===== src/rtl/cam_frame_ctrl_if.sv =====
// cam_frame_ctrl_if: camera bus, capture control and frame-buffer write signals
interface cam_frame_ctrl_if #(parameter int ADDR_W = 19);
  logic config_done, vsync, href, start, continuous, stop;
  logic [7:0] cam_data;
  logic wr_en, busy, frame_done, frame_err;
  logic [ADDR_W-1:0] wr_addr;
  logic [15:0] wr_data;
  logic [7:0] frame_cnt;
  modport master(
    input config_done, vsync, href, cam_data, start, continuous, stop,
    output wr_en, wr_addr, wr_data, busy, frame_done, frame_err, frame_cnt
  );
  modport slave(
    output config_done, vsync, href, cam_data, start, continuous, stop,
    input wr_en, wr_addr, wr_data, busy, frame_done, frame_err, frame_cnt
  );
endinterface


===== src/rtl/cam_frame_ctrl.sv =====
// cam_frame_ctrl: camera capture sequencer packing byte pairs into RGB565 linear frame-buffer writes
module cam_frame_ctrl #(
  parameter int H_ACTIVE = 640,
  parameter int V_ACTIVE = 480,
  parameter int ADDR_W = 19
) (
  input logic pclk,
  input logic reset_n,
  cam_frame_ctrl_if.master bus
);
  // col/row saturate at limit+1 so oversized lines and frames stay detectable
  localparam int CW = $clog2(H_ACTIVE + 2);
  localparam int RW = $clog2(V_ACTIVE + 2);
  localparam logic [CW-1:0] H_L = CW'(H_ACTIVE);
  localparam logic [RW-1:0] V_L = RW'(V_ACTIVE);
  typedef enum logic [1:0] {IDLE, WAIT_BLANK, WAIT_ACTIVE, CAPTURE} state_t;
  state_t state_q, state_d;
  logic [CW-1:0] col_q, col_d;
  logic [RW-1:0] row_q, row_d;
  logic [ADDR_W-1:0] addr_q, addr_d, wr_addr_q, wr_addr_d;
  logic [7:0] hi_q, hi_d, cnt_q, cnt_d;
  logic [15:0] wr_data_q, wr_data_d;
  logic phase_q, phase_d, vsync_q, href_q, href_d;
  logic cont_q, cont_d, stop_q, stop_d, ferr_q, ferr_d;
  logic wr_en_q, wr_en_d, done_q, done_d, err_q, err_d, busy_q, busy_d;
  logic err_set;
  always_ff @(posedge pclk or negedge reset_n) begin
    if (!reset_n) begin
      state_q <= IDLE;
      col_q <= '0;
      row_q <= '0;
      addr_q <= '0;
      wr_addr_q <= '0;
      wr_data_q <= '0;
      hi_q <= '0;
      cnt_q <= '0;
      phase_q <= 1'b0;
      vsync_q <= 1'b0;
      href_q <= 1'b0;
      cont_q <= 1'b0;
      stop_q <= 1'b0;
      ferr_q <= 1'b0;
      wr_en_q <= 1'b0;
      done_q <= 1'b0;
      err_q <= 1'b0;
      busy_q <= 1'b0;
    end else begin
      state_q <= state_d;
      col_q <= col_d;
      row_q <= row_d;
      addr_q <= addr_d;
      wr_addr_q <= wr_addr_d;
      wr_data_q <= wr_data_d;
      hi_q <= hi_d;
      cnt_q <= cnt_d;
      phase_q <= phase_d;
      vsync_q <= bus.vsync;
      href_q <= href_d;
      cont_q <= cont_d;
      stop_q <= stop_d;
      ferr_q <= ferr_d;
      wr_en_q <= wr_en_d;
      done_q <= done_d;
      err_q <= err_d;
      busy_q <= busy_d;
    end
  end
  always_comb begin
    state_d = state_q;
    col_d = col_q;
    row_d = row_q;
    addr_d = addr_q;
    wr_addr_d = wr_addr_q;
    wr_data_d = wr_data_q;
    hi_d = hi_q;
    cnt_d = cnt_q;
    phase_d = phase_q;
    href_d = bus.href;
    cont_d = cont_q;
    stop_d = stop_q;
    ferr_d = ferr_q;
    wr_en_d = 1'b0;
    done_d = 1'b0;
    err_d = err_q;
    err_set = 1'b0;
    case (state_q)
      IDLE: if (bus.start && bus.config_done) begin
        state_d = WAIT_BLANK;
        err_d = 1'b0;
        cont_d = bus.continuous;
        stop_d = 1'b0;
      end
      WAIT_BLANK: if (bus.vsync) state_d = WAIT_ACTIVE;
      WAIT_ACTIVE: if (!bus.vsync) begin
        state_d = CAPTURE;
        col_d = '0;
        row_d = '0;
        addr_d = '0;
        phase_d = 1'b0;
        href_d = 1'b0;
        ferr_d = 1'b0;
      end
      CAPTURE: begin
        if (bus.stop) stop_d = 1'b1;
        if (bus.href) begin
          phase_d = ~phase_q;
          if (!phase_q) hi_d = bus.cam_data;
          else begin
            if (col_q < H_L && row_q < V_L) begin
              wr_en_d = 1'b1;
              wr_addr_d = addr_q;
              wr_data_d = {hi_q, bus.cam_data};
              addr_d = addr_q + ADDR_W'(1);
            end else err_set = 1'b1;
            if (col_q <= H_L) col_d = col_q + CW'(1);
          end
        end else if (href_q) begin
          if (row_q <= V_L) row_d = row_q + RW'(1);
          col_d = '0;
          phase_d = 1'b0;
          if (phase_q || col_q != H_L) err_set = 1'b1;
        end
        // frame end judged on this cycle's line bookkeeping so a coincident last line counts
        if (bus.vsync && !vsync_q) begin
          if (row_d == V_L && !ferr_q && !err_set) begin
            done_d = 1'b1;
            cnt_d = cnt_q + 8'd1;
          end else err_set = 1'b1;
          state_d = (!cont_q || stop_d) ? IDLE : WAIT_ACTIVE;
        end
      end
    endcase
    if ((state_q == WAIT_BLANK || state_q == WAIT_ACTIVE) && bus.stop) state_d = IDLE;
    if (state_q != IDLE && !bus.config_done) begin
      state_d = IDLE;
      wr_en_d = 1'b0;
      done_d = 1'b0;
      cnt_d = cnt_q;
      err_set = 1'b1;
    end
    ferr_d = ferr_d | err_set;
    err_d = err_d | err_set;
    busy_d = state_d != IDLE;
  end
  assign bus.wr_en = wr_en_q;
  assign bus.wr_addr = wr_addr_q;
  assign bus.wr_data = wr_data_q;
  assign bus.busy = busy_q;
  assign bus.frame_done = done_q;
  assign bus.frame_err = err_q;
  assign bus.frame_cnt = cnt_q;
endmodule


===== src/flat_wrapper.sv =====
// flat-port wrapper written by rule: the top's interface ports become plain ports
module cam_frame_ctrl_flat 
#(
  parameter int H_ACTIVE = 640,
  parameter int V_ACTIVE = 480,
  parameter int ADDR_W = 19
)
  (pclk, reset_n, bus_config_done, bus_vsync, bus_href, bus_cam_data, bus_start, bus_continuous, bus_stop, bus_wr_en, bus_wr_addr, bus_wr_data, bus_busy, bus_frame_done, bus_frame_err, bus_frame_cnt);
  cam_frame_ctrl_if #(.ADDR_W(ADDR_W)) bus_i ();
  input logic pclk;
  input logic reset_n;
  input wire logic [$bits(bus_i.config_done)-1:0] bus_config_done;
  input wire logic [$bits(bus_i.vsync)-1:0] bus_vsync;
  input wire logic [$bits(bus_i.href)-1:0] bus_href;
  input wire logic [$bits(bus_i.cam_data)-1:0] bus_cam_data;
  input wire logic [$bits(bus_i.start)-1:0] bus_start;
  input wire logic [$bits(bus_i.continuous)-1:0] bus_continuous;
  input wire logic [$bits(bus_i.stop)-1:0] bus_stop;
  output wire logic [$bits(bus_i.wr_en)-1:0] bus_wr_en;
  output wire logic [$bits(bus_i.wr_addr)-1:0] bus_wr_addr;
  output wire logic [$bits(bus_i.wr_data)-1:0] bus_wr_data;
  output wire logic [$bits(bus_i.busy)-1:0] bus_busy;
  output wire logic [$bits(bus_i.frame_done)-1:0] bus_frame_done;
  output wire logic [$bits(bus_i.frame_err)-1:0] bus_frame_err;
  output wire logic [$bits(bus_i.frame_cnt)-1:0] bus_frame_cnt;
  assign bus_i.config_done = bus_config_done;
  assign bus_i.vsync = bus_vsync;
  assign bus_i.href = bus_href;
  assign bus_i.cam_data = bus_cam_data;
  assign bus_i.start = bus_start;
  assign bus_i.continuous = bus_continuous;
  assign bus_i.stop = bus_stop;
  assign bus_wr_en = bus_i.wr_en;
  assign bus_wr_addr = bus_i.wr_addr;
  assign bus_wr_data = bus_i.wr_data;
  assign bus_busy = bus_i.busy;
  assign bus_frame_done = bus_i.frame_done;
  assign bus_frame_err = bus_i.frame_err;
  assign bus_frame_cnt = bus_i.frame_cnt;
  cam_frame_ctrl #(.H_ACTIVE(H_ACTIVE), .V_ACTIVE(V_ACTIVE), .ADDR_W(ADDR_W)) u_core (.pclk(pclk), .reset_n(reset_n), .bus(bus_i));
endmodule

===== config.mk =====
export PLATFORM = asap7
export DESIGN_NAME = cam_frame_ctrl_flat
export DESIGN_NICKNAME = d
export VERILOG_FILES = /design/src/rtl/cam_frame_ctrl_if.sv /design/src/rtl/cam_frame_ctrl.sv /design/src/flat_wrapper.sv
export SDC_FILE = /design/constraint.sdc
export NUM_CORES = 1
export LEC_CHECK = 0
export BUFFER_PORTS_ARGS = -buffer_cell BUFx4_ASAP7_75t_R
export CORE_MARGIN = 1.2
export CORE_UTILIZATION = 64
export CORNER = TC
export CTS_CLUSTER_SIZE = 20
export DETAILED_ROUTE_END_ITERATION = 7
export GPL_ROUTABILITY_DRIVEN = 0
export GPL_TIMING_DRIVEN = 0
export PLACE_DENSITY = 0.87
export SETUP_SLACK_MARGIN = 15.0
export SLEW_MARGIN = 40
export SYNTH_ARGS = -nofsm -noshare
export SYNTH_HDL_FRONTEND = slang
export SYNTH_SLANG_ARGS = --single-unit

===== constraint.sdc =====
# times in ps, capacitances in fF
create_clock -name pclk -period 840 [get_ports pclk]
set_input_delay 168 -clock pclk [delete_from_list [all_inputs] [get_ports pclk]]
set_output_delay 168 -clock pclk [all_outputs]
set_load 1 [all_outputs]

* Word-level counts from Yosys, hierarchy flattened
Index checks and enable logic that the tools add are counted.
** Word-level totals
- Bits in registers :: 101
- Output and inout port bits :: 47
** Cells by class
- Equal/unequal tests :: 13
- Order comparisons :: 4
- Reduce and logical (&&, ||, !) cells :: 29
- Add/subtract/negate cells :: 4
- Multiplexer cells :: 58
- Bitwise operators :: 4
** Operator list (count)
- 19-bit two-way mux :: 4
- 10-bit two-way mux :: 5
- 9-bit two-way mux :: 5
- 19-bit one-hot mux with 2 select lines :: 1
- 1-bit two-way mux :: 31
- 10-bit one-hot mux with 2 select lines :: 1
- 19-bit by 1-bit adder with 19-bit output (second input constant) :: 1
- 9-bit one-hot mux with 2 select lines :: 1
- 2-bit two-way mux :: 7
- 10-bit by 1-bit adder with 10-bit output (second input constant) :: 1
- 10-bit less-or-equal comparator (second input constant) :: 1
- 10-bit < comparator (second input constant) :: 1
- 10-bit != test (second input constant) :: 1
- 5-bit AND reduction :: 2
- 9-bit by 1-bit adder with 9-bit output (second input constant) :: 1
- 9-bit == test (second input constant) :: 1
- 9-bit less-or-equal comparator (second input constant) :: 1
- 9-bit < comparator (second input constant) :: 1
- 3-bit by 2-bit != test with 1-bit output (second input constant) :: 3
- 8-bit by 1-bit adder with 8-bit output (second input constant) :: 1
- 2-bit one-hot mux with 4 select lines :: 1
- 4-bit AND reduction :: 2
- 2-bit nonzero test :: 4
- 1-bit logical AND :: 7
- 12 further kinds :: 28

* Depth between registers and ports, before layout
Gate-level depths: netlist of the first run.
- Depth in word-level cells :: 13
- Depth in mapped cells :: 8
- Mapped depth without buffers :: 6

* Least setup slack after synthesis of the first run
Ideal clock, no wire load.
- Kind :: input to register
- Start point :: input port bus_href
- End point :: register u_core.cnt_q[7], in the netlist u_core.bus.frame_cnt[7]
- Path slack :: 408.3 ps
- Stages :: 7
- Arrival time :: 406.9 ps
- Buffers on the path :: 1
- Data required time :: 815.2 ps
- Cell sequence :: BUFx2 -> OR3x1 -> OA31x2 -> OA22x2 -> OR5x1 -> OR5x1 -> XNOR2x1
** On the way
- Longest elaborated chain between the ends :: 6
- Elaborated cells between the ends (all ways) :: 9
- Classes of those cells :: eq/ne (1); mux (4); reduce/logical (4)
** Ends and longest elaborated chain
- start: declaration :: line flat_wrapper.sv:14 : input wire logic [$bits(bus_i.href)-1:0] bus_href;
- 9-bit two-way mux :: line cam_frame_ctrl.sv:105 : if (bus.href) begin
- 9-bit two-way mux :: line cam_frame_ctrl.sv:86 : case (state_q)
- 9-bit == test :: line cam_frame_ctrl.sv:125 : if (row_d == V_L && !ferr_q && !err_set) begin
- 1-bit logical AND :: line cam_frame_ctrl.sv:125
- 1-bit logical AND (*) :: line cam_frame_ctrl.sv:125
- 4-bit AND reduction (no source line) (*)
- end signal: assignment :: line cam_frame_ctrl.sv:55 : cnt_q <= cnt_d;
- end: declaration :: line cam_frame_ctrl.sv:21 : logic [7:0] hi_q, hi_d, cnt_q, cnt_d;
Every way passes the cells marked *; elsewhere a longest branch is shown, timed or not. The select of a mux whose other input is x is not followed.
A chain may end at the register's enable or synchronous reset.

* Worst setup path after layout of the first run
Ends and elaborated chain as after synthesis.

==> results by group, run 1 <==
Layout
  – Share of cells above drive strength 1: between 20% and 30%
  – FF+latch area: approximately 38 sq um
  – Fill cell count: between 500 and 600
  – Area grow syn2layout: 19.71%
  – Nets: 725
  – Antenna Cells: 0
  – Fin util: roughly 79%
  – Area of the multi-input gates: roughly 35 sq um
  – Design area: around 95 sq um

Detailed routing
  – Drt total wl: 1.473 mm
  – DR WL/cell: between 1.5 and 2 um
  – Via/cell ratio: around 7
  – Pre-antenna DRT Iters: 4
  – ANT nets after route: 0
  – First DRT Iteration DRCs: 148
  – Via count: between 5,000 and 6,000
  – Drt drc: 0

Yosys
  – Area of the mapped netlist: 79.08 sq um
  – Sequential-to-total area share from yosys stat: about half
  – Yosys top cell by area: DFFASRHQNx1
  – Top cells by area, synth: DFFASRHQNx1 48%, OA21x2 6.2%, AO21x1 4.1%, NAND2x1 4.0%, INVx1 3.7%
  – Yosys warns: 1
  – Yosys cell types: 37
  – Count leader, synth: DFFASRHQNx1
  – Syn Area/Cell: 0.1478 sq um
  – Post-synthesis register bit count: approximately 100
  – Post-synth top cells: 101 x DFFASRHQNx1, 67 x INVx1, 48 x OA21x2
  – Post-synthesis async set-or-reset flop share: 100.0%
  – Top cell type's share of synthesized area: between 40% and 50%
  – Cell count after synthesis: between 500 and 600
  – Main flop type after synthesis: DFFASRHQNx1

Floorplanning
  – Die Span Y: ~14 um
  – Rows: 40
  – Core region area: 119.6 sq um
  – Initial Util: 66.15%
  – Die X: 13.52 um
  – Num ports: 63
  – Die area: 182.7 sq um

CTS
  – Clk root buf: BUFx4
  – TritonCTS buffer count: 9
  – CTS sink cnt: between 100 and 150
  – Reg clk slew, reported paths: roughly 28 ps
  – Clock latency on the worst-skew pair: between 60 and 70 ps
  – Post-CTS Setup Bufs: 0
  – Post-CTS sizing: 0
  – Hold Buf Count CTS: 0
  – Buffer depth of the longest clock path: 2
  – CTS H-tree depth: 3
  – CTS tree: built

Worst hold path
  – Min-delay worst type: reg -> reg

GRT
  – Largest net degree at the start of global routing: between 100 and 150
  – Number of global-route vias before repair: about 5,100
  – Total grt overflow: 0
  – Total track usage: between 10 and 15%
  – First-pass GRT wire length: approximately 2.4 mm

STA
  – Final setup fails: 0
  – Final setup TNS: 0 ps
  – Tcrit/Tclk final: between 40 and 50%
  – Worst slew margin: around 74%
  – Final hold viol count: 0
  – Slew Limit Fails: 0
  – Setup Skew: ~4.4 ps
  – Min Tclk post-route: 407.5 ps
  – Peak Freq: ~2500 MHz
  – Worst slew pin tran: 81.74 ps
  – RSZ-0062 raised after global routing: no
  – Worst setup margin: about 430 ps

Setup path
  – Critical path's top delay family: simple AND/OR/NAND/NOR gates
  – Startpoint types: primary input
  – Slowest cell on the critical path: OR5x1
  – CP Max Fanout: 10
  – Setup CP Type: in -> reg
  – CP peak stage delay: 58 ps
  – Crit path buf inv count: 2
  – Crit path DAT: between 400 and 500 ps
  – Most used cell, CP: OR5x1
  – Worst path required time: 887 ps
  – Endpoint class of the critical path: flop
  – Crit path cell chain: BUFx4, BUFx2, OR3x1, OA31x2, OA22x2, OR5x1, OR5x1, XNOR2x1

Power
  – Power per Cell Area: 3367 nW/um^2
  – Power Total: approximately 0.00032 W
  – Worst IR Drop VDD: 2.106 mV
  – Lkg Pwr: around 75 nW

Placement
  – Pre-CTS WS: approximately 360 ps
  – DP Area: approximately 92 sq um
  – HPWL Detailed: roughly 1.1 mm
  – Port Buf Inserts: 61

Status
  – Status: finished clean

Flow run
  – Max-Cap Viols: 0
placed cells by master, fill, tap and decap left out, types with 5 or more instances in the layout:
cell type	instances
AOI21x1	21
AND4x1	8
INVx1	67
AND3x1	16
OR5x1	5
BUFx2	24
AND2x2	21
OR3x1	25
AO21x1	37
BUFx4	69
OR2x2	10
XOR2x2	5
OAI22x1	14
NOR2x1	27
OAI21x1	20
OA21x2	48
TIEHIx1	101
DFFASRHQNx1	101
NAND2x1	36
OR4x1	12
stage by stage:
| step | instances | hold WS (ps) |
|---|---|---|
| 2_1_floorplan | 635 | 56.04 |
| 3_3_place_gp | 776 | 59.24 |
| 3_5_place_dp | 776 | 59.81 |
| 4_1_cts | 791 | 59.97 |
| 5_1_grt | 793 | 62.61 |
| 6_report | 793 | 60.26 |
path summary, 6_finish.rpt:
path,startpoint,end,slack [ps],depth (start not counted)
setup / recovery,bus_href,u_core.bus.frame_cnt[7]$_DFFE_PN0P_,433,8
hold / removal,u_core.col_q[9]$_DFFE_PN0P_,u_core.col_q[9]$_DFFE_PN0P_,60,1
setup reg to reg,u_core.addr_q[3]$_DFFE_PN0P_,u_core.addr_q[18]$_DFFE_PN0P_,462,6
hold reg to reg,u_core.col_q[9]$_DFFE_PN0P_,u_core.col_q[9]$_DFFE_PN0P_,60,1
max in group asynchronous,reset_n,u_core.row_q[7]$_DFFE_PN0P_,672,2
min in group asynchronous,reset_n,u_core.bus.wr_addr[13]$_DFFE_PN0P_,95,1
area by class of cell:
cell class / count / area share, %
flip-flops and latches: 101 / 40.44
multi-input cells: 336 / 37.38
repair buffers: 63 / 7.516
tie cells: 101 / 4.667
inverters: 67 / 3.096
plain buffers: 30 / 2.572
well taps: 80 / 2.464
clock buffers: 13 / 1.694
clock inverters: 2 / 0.1694
registers in the layout (all words and copies together) (netlist names), 2 cells and up:
register,cells
u_core.bus.wr_addr,19
u_core.hi_q,8
u_core.bus.frame_cnt,8
u_core.addr_q,19
u_core.row_q,9
u_core.bus.wr_data,16
u_core.col_q,10
u_core.state_q,2
kinds of logic (layout without fill, tap and decap cells):
logic type,count (synthesis),count (layout),share of synthesized area [%]
AND/OR/NAND/NOR,172,172,20.41
buffers and inverters,97,175,6.785
AO/OA/AOI/OAI,156,156,22.70
XOR/XNOR,8,8,1.641
flip-flops,101,101,48.41
other,1,101,0.05531
power by group:
part / switching, W / leakage [nW] / internal [W]
Sequential: 0.0000255 / 16.3 / 0.000135
Combinational: 0.0000372 / 56.3 / 0.0000394
Clock: 0.0000453 / 2.24 / 0.0000365
per-layer routing:
| layer | global-route usage (%) | routed length [um] | vias to the layer above |
|---|---|---|---|
| M3 | 20.17 | 746 | 427 |
| M2 | 23.46 | 514 | 3059 |
| M4 | 2.231 | 166 | 53 |
| M6 | 0 | 0 | 0 |
| M1 | - | - | 2059 |
| M5 | 3.399 | 46 | 0 |
| M7 | 0 | 0 | - |
No activity file was read; power rests on OpenSTA's default activity.
==> inputs of run 2 (changes only) <==
- ABC_AREA: unset -> 1
- CORE_UTILIZATION: 64 -> 60
- PLACE_DENSITY: 0.87 -> 0.83
- clock period: 840 -> 380 ps (I/O delays scaled with it)
==> run 2 against run 1 <==
  * Sequential cell count did not move
  * Area after synthesis rose by 0.81%
  * Highest routed layer unchanged
  * Largest power group unchanged
  * Non-clock buffer count fell by 5
  * First-iteration DRC count rose by 22%
  * Sequential power rose to 2.9 times the previous value
  * Combinational power rose to 5.7 times the previous value
  * Global-route usage fell by 0.96 points
  * Die area rose by 6.2%
  * Via count fell by 2.6%
==> results by group, run 2 <==
Status
  – Status: finished clean

Yosys
  – Top cell type's share of synthesized area: 48.02%
  – Area of the mapped netlist: roughly 80 sq um
  – Main flop type after synthesis: DFFASRHQNx1
  – Top cells by area, synth: DFFASRHQNx1 48%, NAND2x1 6.4%, INVx1 5.7%, AO21x1 5.6%, NOR2x1 5.4%
  – Syn Area/Cell: about 0.14 sq um
  – Post-synthesis register bit count: about 100
  – Yosys cell types: 37
  – Post-synth top cells: 104 x INVx1, 101 x DFFASRHQNx1, 58 x NAND2x1
  – Sequential-to-total area share from yosys stat: between 40% and 50%
  – Cell count after synthesis: 570
  – Count leader, synth: INVx1
  – Yosys top cell by area: DFFASRHQNx1
  – Yosys warns: 1
  – Post-synthesis async set-or-reset flop share: 100.0%

GRT
  – First-pass GRT wire length: about 2.3 mm
  – Total track usage: under 10%
  – Grt M4 use: 1.758%
  – Grt M2 use: between 10% and 20%
  – Number of global-route vias before repair: roughly 5,100
  – Most used routing layer: M3
  – GRT M3 Usage: 19.66%
  – Total grt overflow: 0
  – Largest net degree at the start of global routing: between 100 and 150

Layout
  – Area grow syn2layout: 20.72%
  – Final cell count without fillers: 840
  – Nets: ~770
  – Antenna Cells: 0
  – Most frequent cells in the layout: 104 x INVx1, 101 x DFFASRHQNx1, 101 x TIEHIx1, 69 x BUFx4, 58 x NAND2x1
  – Fill cell count: roughly 660
  – Most common cell after layout, fill and taps aside: INVx1
  – Share of cells above drive strength 1: approximately a quarter

CTS
  – CTS H-tree depth: 3
  – Clk root buf: BUFx4
  – Hold Buf Count CTS: 0
  – TritonCTS buffer count: 9
  – Clock latency on the worst-skew pair: roughly 66 ps
  – CTS tree: built
  – Buffer depth of the longest clock path: 2
  – CTS sink cnt: about 100
  – Reg clk slew, reported paths: about 28 ps

Power
  – Lkg Pwr: 74.38 nW
  – Clock network fraction of total power: between 10% and 20%
  – Int Pwr: 0.0007089 W
  – Sw frac: a little over a third
  – Comb power frac: between 30% and 40%
  – Worst IR Drop VDD: between 4 and 5 mV
  – Switch Pwr: between 0.0003 and 0.0004 W
  – Sequential share of power: a little over two fifths
  – Power per Cell Area: 11,430 nW/um^2

Detailed routing
  – DR WL/cell: between 1.5 and 2 um
  – Drt total wl: approximately 1.4 mm
  – WL M4: between 100 and 150 um
  – Drt drc: 0
  – Pre-antenna DRT Iters: 4
  – First DRT Iteration DRCs: 180
  – Via count: ~5,500
  – Length of routed wiring on M2: roughly 460 um
  – ANT nets after route: 0
  – WL M3: about 760 um
  – Via/cell ratio: ~6.5

Setup path
  – Reg2reg start: u_core.row_q[4]$_DFFE_PN0P_
  – Crit path cell chain: INVx2, NOR2x1, NAND2x1, OAI21x1, NAND2x2, XOR2x1, NOR3x2, NAND3x2, XOR2x1
  – Setup CP Type: reg -> reg
  – CP Max Fanout: 8
  – Endpoint class of the critical path: flop
  – CP peak stage delay: approximately 84 ps
  – Crit path DAT: roughly 400 ps
  – Origin of the worst setup path: u_core.row_q[4]$_DFFE_PN0P_
  – Slowest cell on the critical path: DFFASRHQNx1
  – Most used cell, CP: XOR2x1
  – Worst path required time: between 400 and 500 ps
  – Startpoint types: flop

STA
  – Min Tclk post-route: 352.9 ps
  – Final Hold Slack: roughly 8.5 ps
  – Final setup fails: 0
  – Peak Freq: 2834 MHz
  – Setup Skew: roughly 4.1 ps
  – RSZ-0062 raised after global routing: yes
  – Final setup TNS: 0 ps
  – Worst slew pin tran: between 90 and 100 ps
  – Slew Limit Fails: 0
  – Worst slew margin: 68.83%
  – Tcrit/Tclk final: ~93%
  – Final hold viol count: 0

Placement
  – Port Buf Inserts: around 60
  – HPWL Detailed: around 1.1 mm
  – Placed cell count: roughly 820

Floorplanning
  – Core region area: approximately 130 sq um
  – Rows: 42
  – Die Span Y: between 10 and 15 um
  – Die X: 13.93 um
  – Initial Util: between 60% and 70%
  – Num ports: 63
  – Die area: 194.0 sq um

Flow run
  – Max-Cap Viols: 0

Worst hold path
  – Min-delay worst type: in -> async
[run 2: changes by cell type in the layout (fill, tap and decap cells not counted), moves of 9 or more]
| cell | delta |
|---|---|
| AO21x1 | +14 |
| AOI21x1 | -11 |
| OR2x2 | -9 |
| AND3x1 | +21 |
| NOR2x1 | +22 |
| INVx1 | +37 |
| OA21x2 | -22 |
| NAND2x1 | +22 |
| OR3x1 | -20 |
[run 2: cells by family (layout without fill, tap and decap cells)]
group                  after synthesis  after routing  synth area share, %
AND/OR/NAND/NOR                    194            194                23.59
AO/OA/AOI/OAI                      136            136                18.23
buffers and inverters              127            213                7.846
flip-flops                         101            101                48.02
XOR/XNOR                            11             11                2.249
other                                1            101              0.05486
[run 2: power by group through the flow]
stage          sequential, W  clock, W  combinational, W
3_5_place_dp        0.000478         0          0.000419
6_report            0.000467  0.000198          0.000435
2_1_floorplan       0.000468         0          0.000302
5_1_grt             0.000473  0.000208          0.000458
3_3_place_gp        0.000475         0          0.000412
4_1_cts             0.000468  0.000200          0.000425
[run 2: final timing paths]
check                                                      end  slack [ps]  cells after the start
max                        u_core.bus.frame_cnt[0]$_DFFE_PN0P_          27                      9
min                         u_core.bus.wr_addr[18]$_DFFE_PN0P_           9                      1
max reg2reg                u_core.bus.frame_cnt[0]$_DFFE_PN0P_          27                      9
min reg2reg                  u_core.bus.wr_addr[0]$_DFFE_PN0P_          58                      1
max in group asynchronous          u_core.row_q[4]$_DFFE_PN0P_         292                      2
min in group pclk                     u_core.vsync_q$_DFF_PN0_          18                      1
[run 2: layout make-up]
class,instances,area (sq um),area share (%)
inverter,109,4.870,5.060
clock buffer,15,1.983,2.060
buffer,18,1.414,1.469
sequential,101,38.29,39.78
multi-input combinational,341,35.14,36.51
tap,84,2.449,2.545
timing repair buffer,70,7.611,7.908
clock inverter,1,0.07290,0.07575
tie,101,4.418,4.590
[run 2: timing repair]
item / in CTS / in global routing
setup endpoints to repair: 1 / 13
setup buffers: 1 / 6
pin swaps: 0 / 5
gates resized for setup: 0 / 1
[run 2: per-stage QoR]
stage | power, W | setup slack (ps) | util, % | cell area [sq um]
detailed placement | 0.0008969 | 13.49 | 71.47 | 92.79
floorplan | 0.0007702 | 41.81 | - | 84.10
global placement | 0.0008871 | 20.46 | 71.46 | 92.77
global route | 0.001138 | 14.23 | 74.14 | 96.24
CTS | 0.001094 | 19.50 | 73.12 | 94.93
finish | 0.001100 | 27.09 | 74.14 | 96.24
[run 2: worst max-delay path: cells and delay by family, from the launching register on]
kind | cells | cell delay [ps]
and+or+nand+nor | 5 | 131
buffers and inverters | 1 | 17
xor gates and xnor gates | 2 | 69
DFF | 1 | 84
AOI/OAI and AO/OA | 1 | 29
[run 2: routing by layer]
| metal | part of all wire, % | vias up |
|---|---|---|
| M7 | 0 | - |
| M6 | 0 | 0 |
| M5 | 4.0 | 0 |
| M4 | 9.1 | 54 |
| M3 | 54 | 341 |
| M2 | 33 | 2979 |
| M1 | - | 2077 |
==> inputs of run 3 (changes only) <==
==> constraint.sdc (replaced) <==
# times in ps, capacitances in fF
create_clock -name pclk -period 380 [get_ports pclk]
set_input_delay 0 -clock pclk [delete_from_list [all_inputs] [get_ports pclk]]
set_output_delay 0 -clock pclk [all_outputs]
set_load 1 [all_outputs]
==> run 3 against run 2 <==
  * Routed wire length is 4.0% higher
  * Largest power group unchanged
  * Sequential share of layout area is 1.2 points lower
  * Non-clock buffer count is 46 higher
  * First-iteration DRC count is 12% lower
  * Combinational power is 4.6% higher
  * Die area stayed put
  * Global-route usage is 0.33 points higher
  * Fmax is 0.69% higher
  * Final cell count is 5.5% higher
==> results by group, run 3 (synthesis results as in run 2) <==
Floorplanning
  – Die Span Y: about 14 um
  – Num ports: 63
  – Core region area: approximately 130 sq um
  – Die X: around 14 um
  – Rows: 42
  – Die area: 194.0 sq um
  – Initial Util: 61.41%

CTS
  – TritonCTS buffer count: 9
  – CTS sink cnt: a little over 100
  – Buffer depth of the longest clock path: 2
  – Clock latency on the worst-skew pair: roughly 65 ps
  – CTS tree: built
  – CTS H-tree depth: 3
  – Reg clk slew, reported paths: 28 ps
  – Clk root buf: BUFx4

Setup path
  – Worst path required time: between 400 and 500 ps
  – Reg2reg path depth: 10
  – Endpoint class of the critical path: flop
  – CP Max Fanout: 10
  – Startpoint types: flop
  – Setup CP Type: reg -> reg
  – Crit path DAT: between 300 and 400 ps

STA
  – Tcrit/Tclk final: slightly above 90%
  – Final hold viol count: 0
  – Worst slew margin: about two fifths
  – RSZ-0062 raised after global routing: no
  – Final Hold Slack: 6.178 ps
  – Slew Limit Fails: 0
  – Final setup TNS: 0 ps
  – Setup Skew: between 4 and 5 ps
  – Worst slew pin tran: 187.9 ps
  – Worst setup margin: around 30 ps
  – Peak Freq: 2853 MHz
  – Min Tclk post-route: 350.5 ps
  – Final setup fails: 0

Detailed routing
  – Pre-antenna DRT Iters: 4
  – DR WL/cell: ~1.7 um
  – Via/cell ratio: between 6 and 7
  – Via count: roughly 5,700
  – ANT nets after route: 0
  – First DRT Iteration DRCs: 159
  – Drt drc: 0
  – Drt total wl: approximately 1.5 mm

Power
  – Sequential share of power: approximately two fifths
  – Power Total: between 0.001 and 0.0015 W
  – Clock network fraction of total power: roughly 18%
  – Power per Cell Area: ~11,000 nW/um^2
  – Switch Pwr: 0.0003970 W
  – Lkg Pwr: around 78 nW
  – Int Pwr: about 0.00072 W
  – Worst IR Drop VDD: 4.377 mV
  – Sw frac: between 30% and 40%
  – Comb power frac: between 40% and 50%

GRT
  – Largest net degree at the start of global routing: between 100 and 150
  – Number of global-route vias before repair: between 5,000 and 6,000
  – Total track usage: a little under a tenth
  – Total grt overflow: 0
  – First-pass GRT wire length: around 2.4 mm

Layout
  – Area grow syn2layout: 24.43%
  – Most common cell after layout, fill and taps aside: INVx1
  – Antenna Cells: 0
  – Share of cells above drive strength 1: between 20% and 30%
  – Most frequent cells in the layout: 104 x INVx1, 101 x DFFASRHQNx1, 101 x TIEHIx1, 69 x BUFx4, 59 x BUFx2
  – Nets: between 800 and 900
  – Fill cell count: between 600 and 700

Worst hold path
  – Min-delay worst type: in -> reg
  – Hold depth: 5

Status
  – Status: finished clean

Placement
  – HPWL Detailed: 1.064 mm
  – Port Buf Inserts: a little over 60
  – Pre-CTS WS: ~13 ps

Flow run
  – Max-Cap Viols: 0
-- run 3: path summary, 6_finish.rpt --
kind                                                endpoint  slack, ps                         startpoint
setup / recovery                 u_core.col_q[6]$_DFFE_PN0P_         30        u_core.state_q[1]$_DFF_PN0_
hold / removal                   u_core.state_q[1]$_DFF_PN0_          6                           bus_stop
setup reg to reg                 u_core.col_q[6]$_DFFE_PN0P_         30        u_core.state_q[1]$_DFF_PN0_
hold reg to reg            u_core.bus.wr_addr[0]$_DFFE_PN0P_         58  u_core.bus.wr_addr[0]$_DFFE_PN0P_
max in group asynchronous        u_core.col_q[7]$_DFFE_PN0P_        309                            reset_n
min in group asynchronous      u_core.addr_q[15]$_DFFE_PN0P_          7                            reset_n
-- run 3: through the flow --
| stage | cells | instance area, sq um | util, % |
|---|---|---|---|
| 2_1_floorplan | 670 | 84.10 | - |
| 3_3_place_gp | 815 | 92.77 | 71.46 |
| 3_5_place_dp | 815 | 92.79 | 71.47 |
| 4_1_cts | 875 | 98.17 | 75.62 |
| 5_1_grt | 886 | 99.20 | 76.42 |
| 6_report | 886 | 99.20 | 76.42 |
-- run 3: layout make-up --
type | count | area, sq um | area share (%)
sequential | 101 | 38.29 | 38.59
clock inverter | 1 | 0.07290 | 0.07349
tap | 84 | 2.449 | 2.469
inverter | 109 | 4.870 | 4.909
timing repair buffer | 116 | 10.57 | 10.66
clock buffer | 15 | 1.983 | 1.999
tie | 101 | 4.418 | 4.453
multi-input combinational | 341 | 35.14 | 35.42
buffer | 18 | 1.414 | 1.426
-- run 3: worst max-delay path, stage by stage, from the launching register on --
cell and delay, ps:
DFFASRHQNx1 77, INVx1 31, AND3x1 29, BUFx2 32
AO21x1 25, OA21x2 23, INVx1 14, NOR2x2 27
INVx1 30, OA21x2 31, NOR2x1 10
-- run 3: power by group through the flow --
stage	Clock (W)	Sequential (W)	Combinational, W
after floorplan	0	0.000468	0.000302
after global placement	0	0.000475	0.000412
after detailed placement	0	0.000478	0.000419
after CTS	0.000200	0.000468	0.000446
after global routing	0.000208	0.000473	0.000478
final	0.000198	0.000467	0.000455
-- run 3: repair_timing --
action,CTS,global route
setup endpoints to repair,1,13
pin swaps,0,7
setup buffers,1,10
hold endpoints to repair,130,3
hold buffers,43,1
-- run 3: per-layer routing --
metal  wire length, um  track usage, %  vias to the layer above
M6                   0               0                        0
M1                   -               -                     2169
M5                  45           2.799                        0
M4                 137           1.737                       50
M2                 476           19.94                     3059
M7                   0               0                        -
M3                 807           21.04                      377
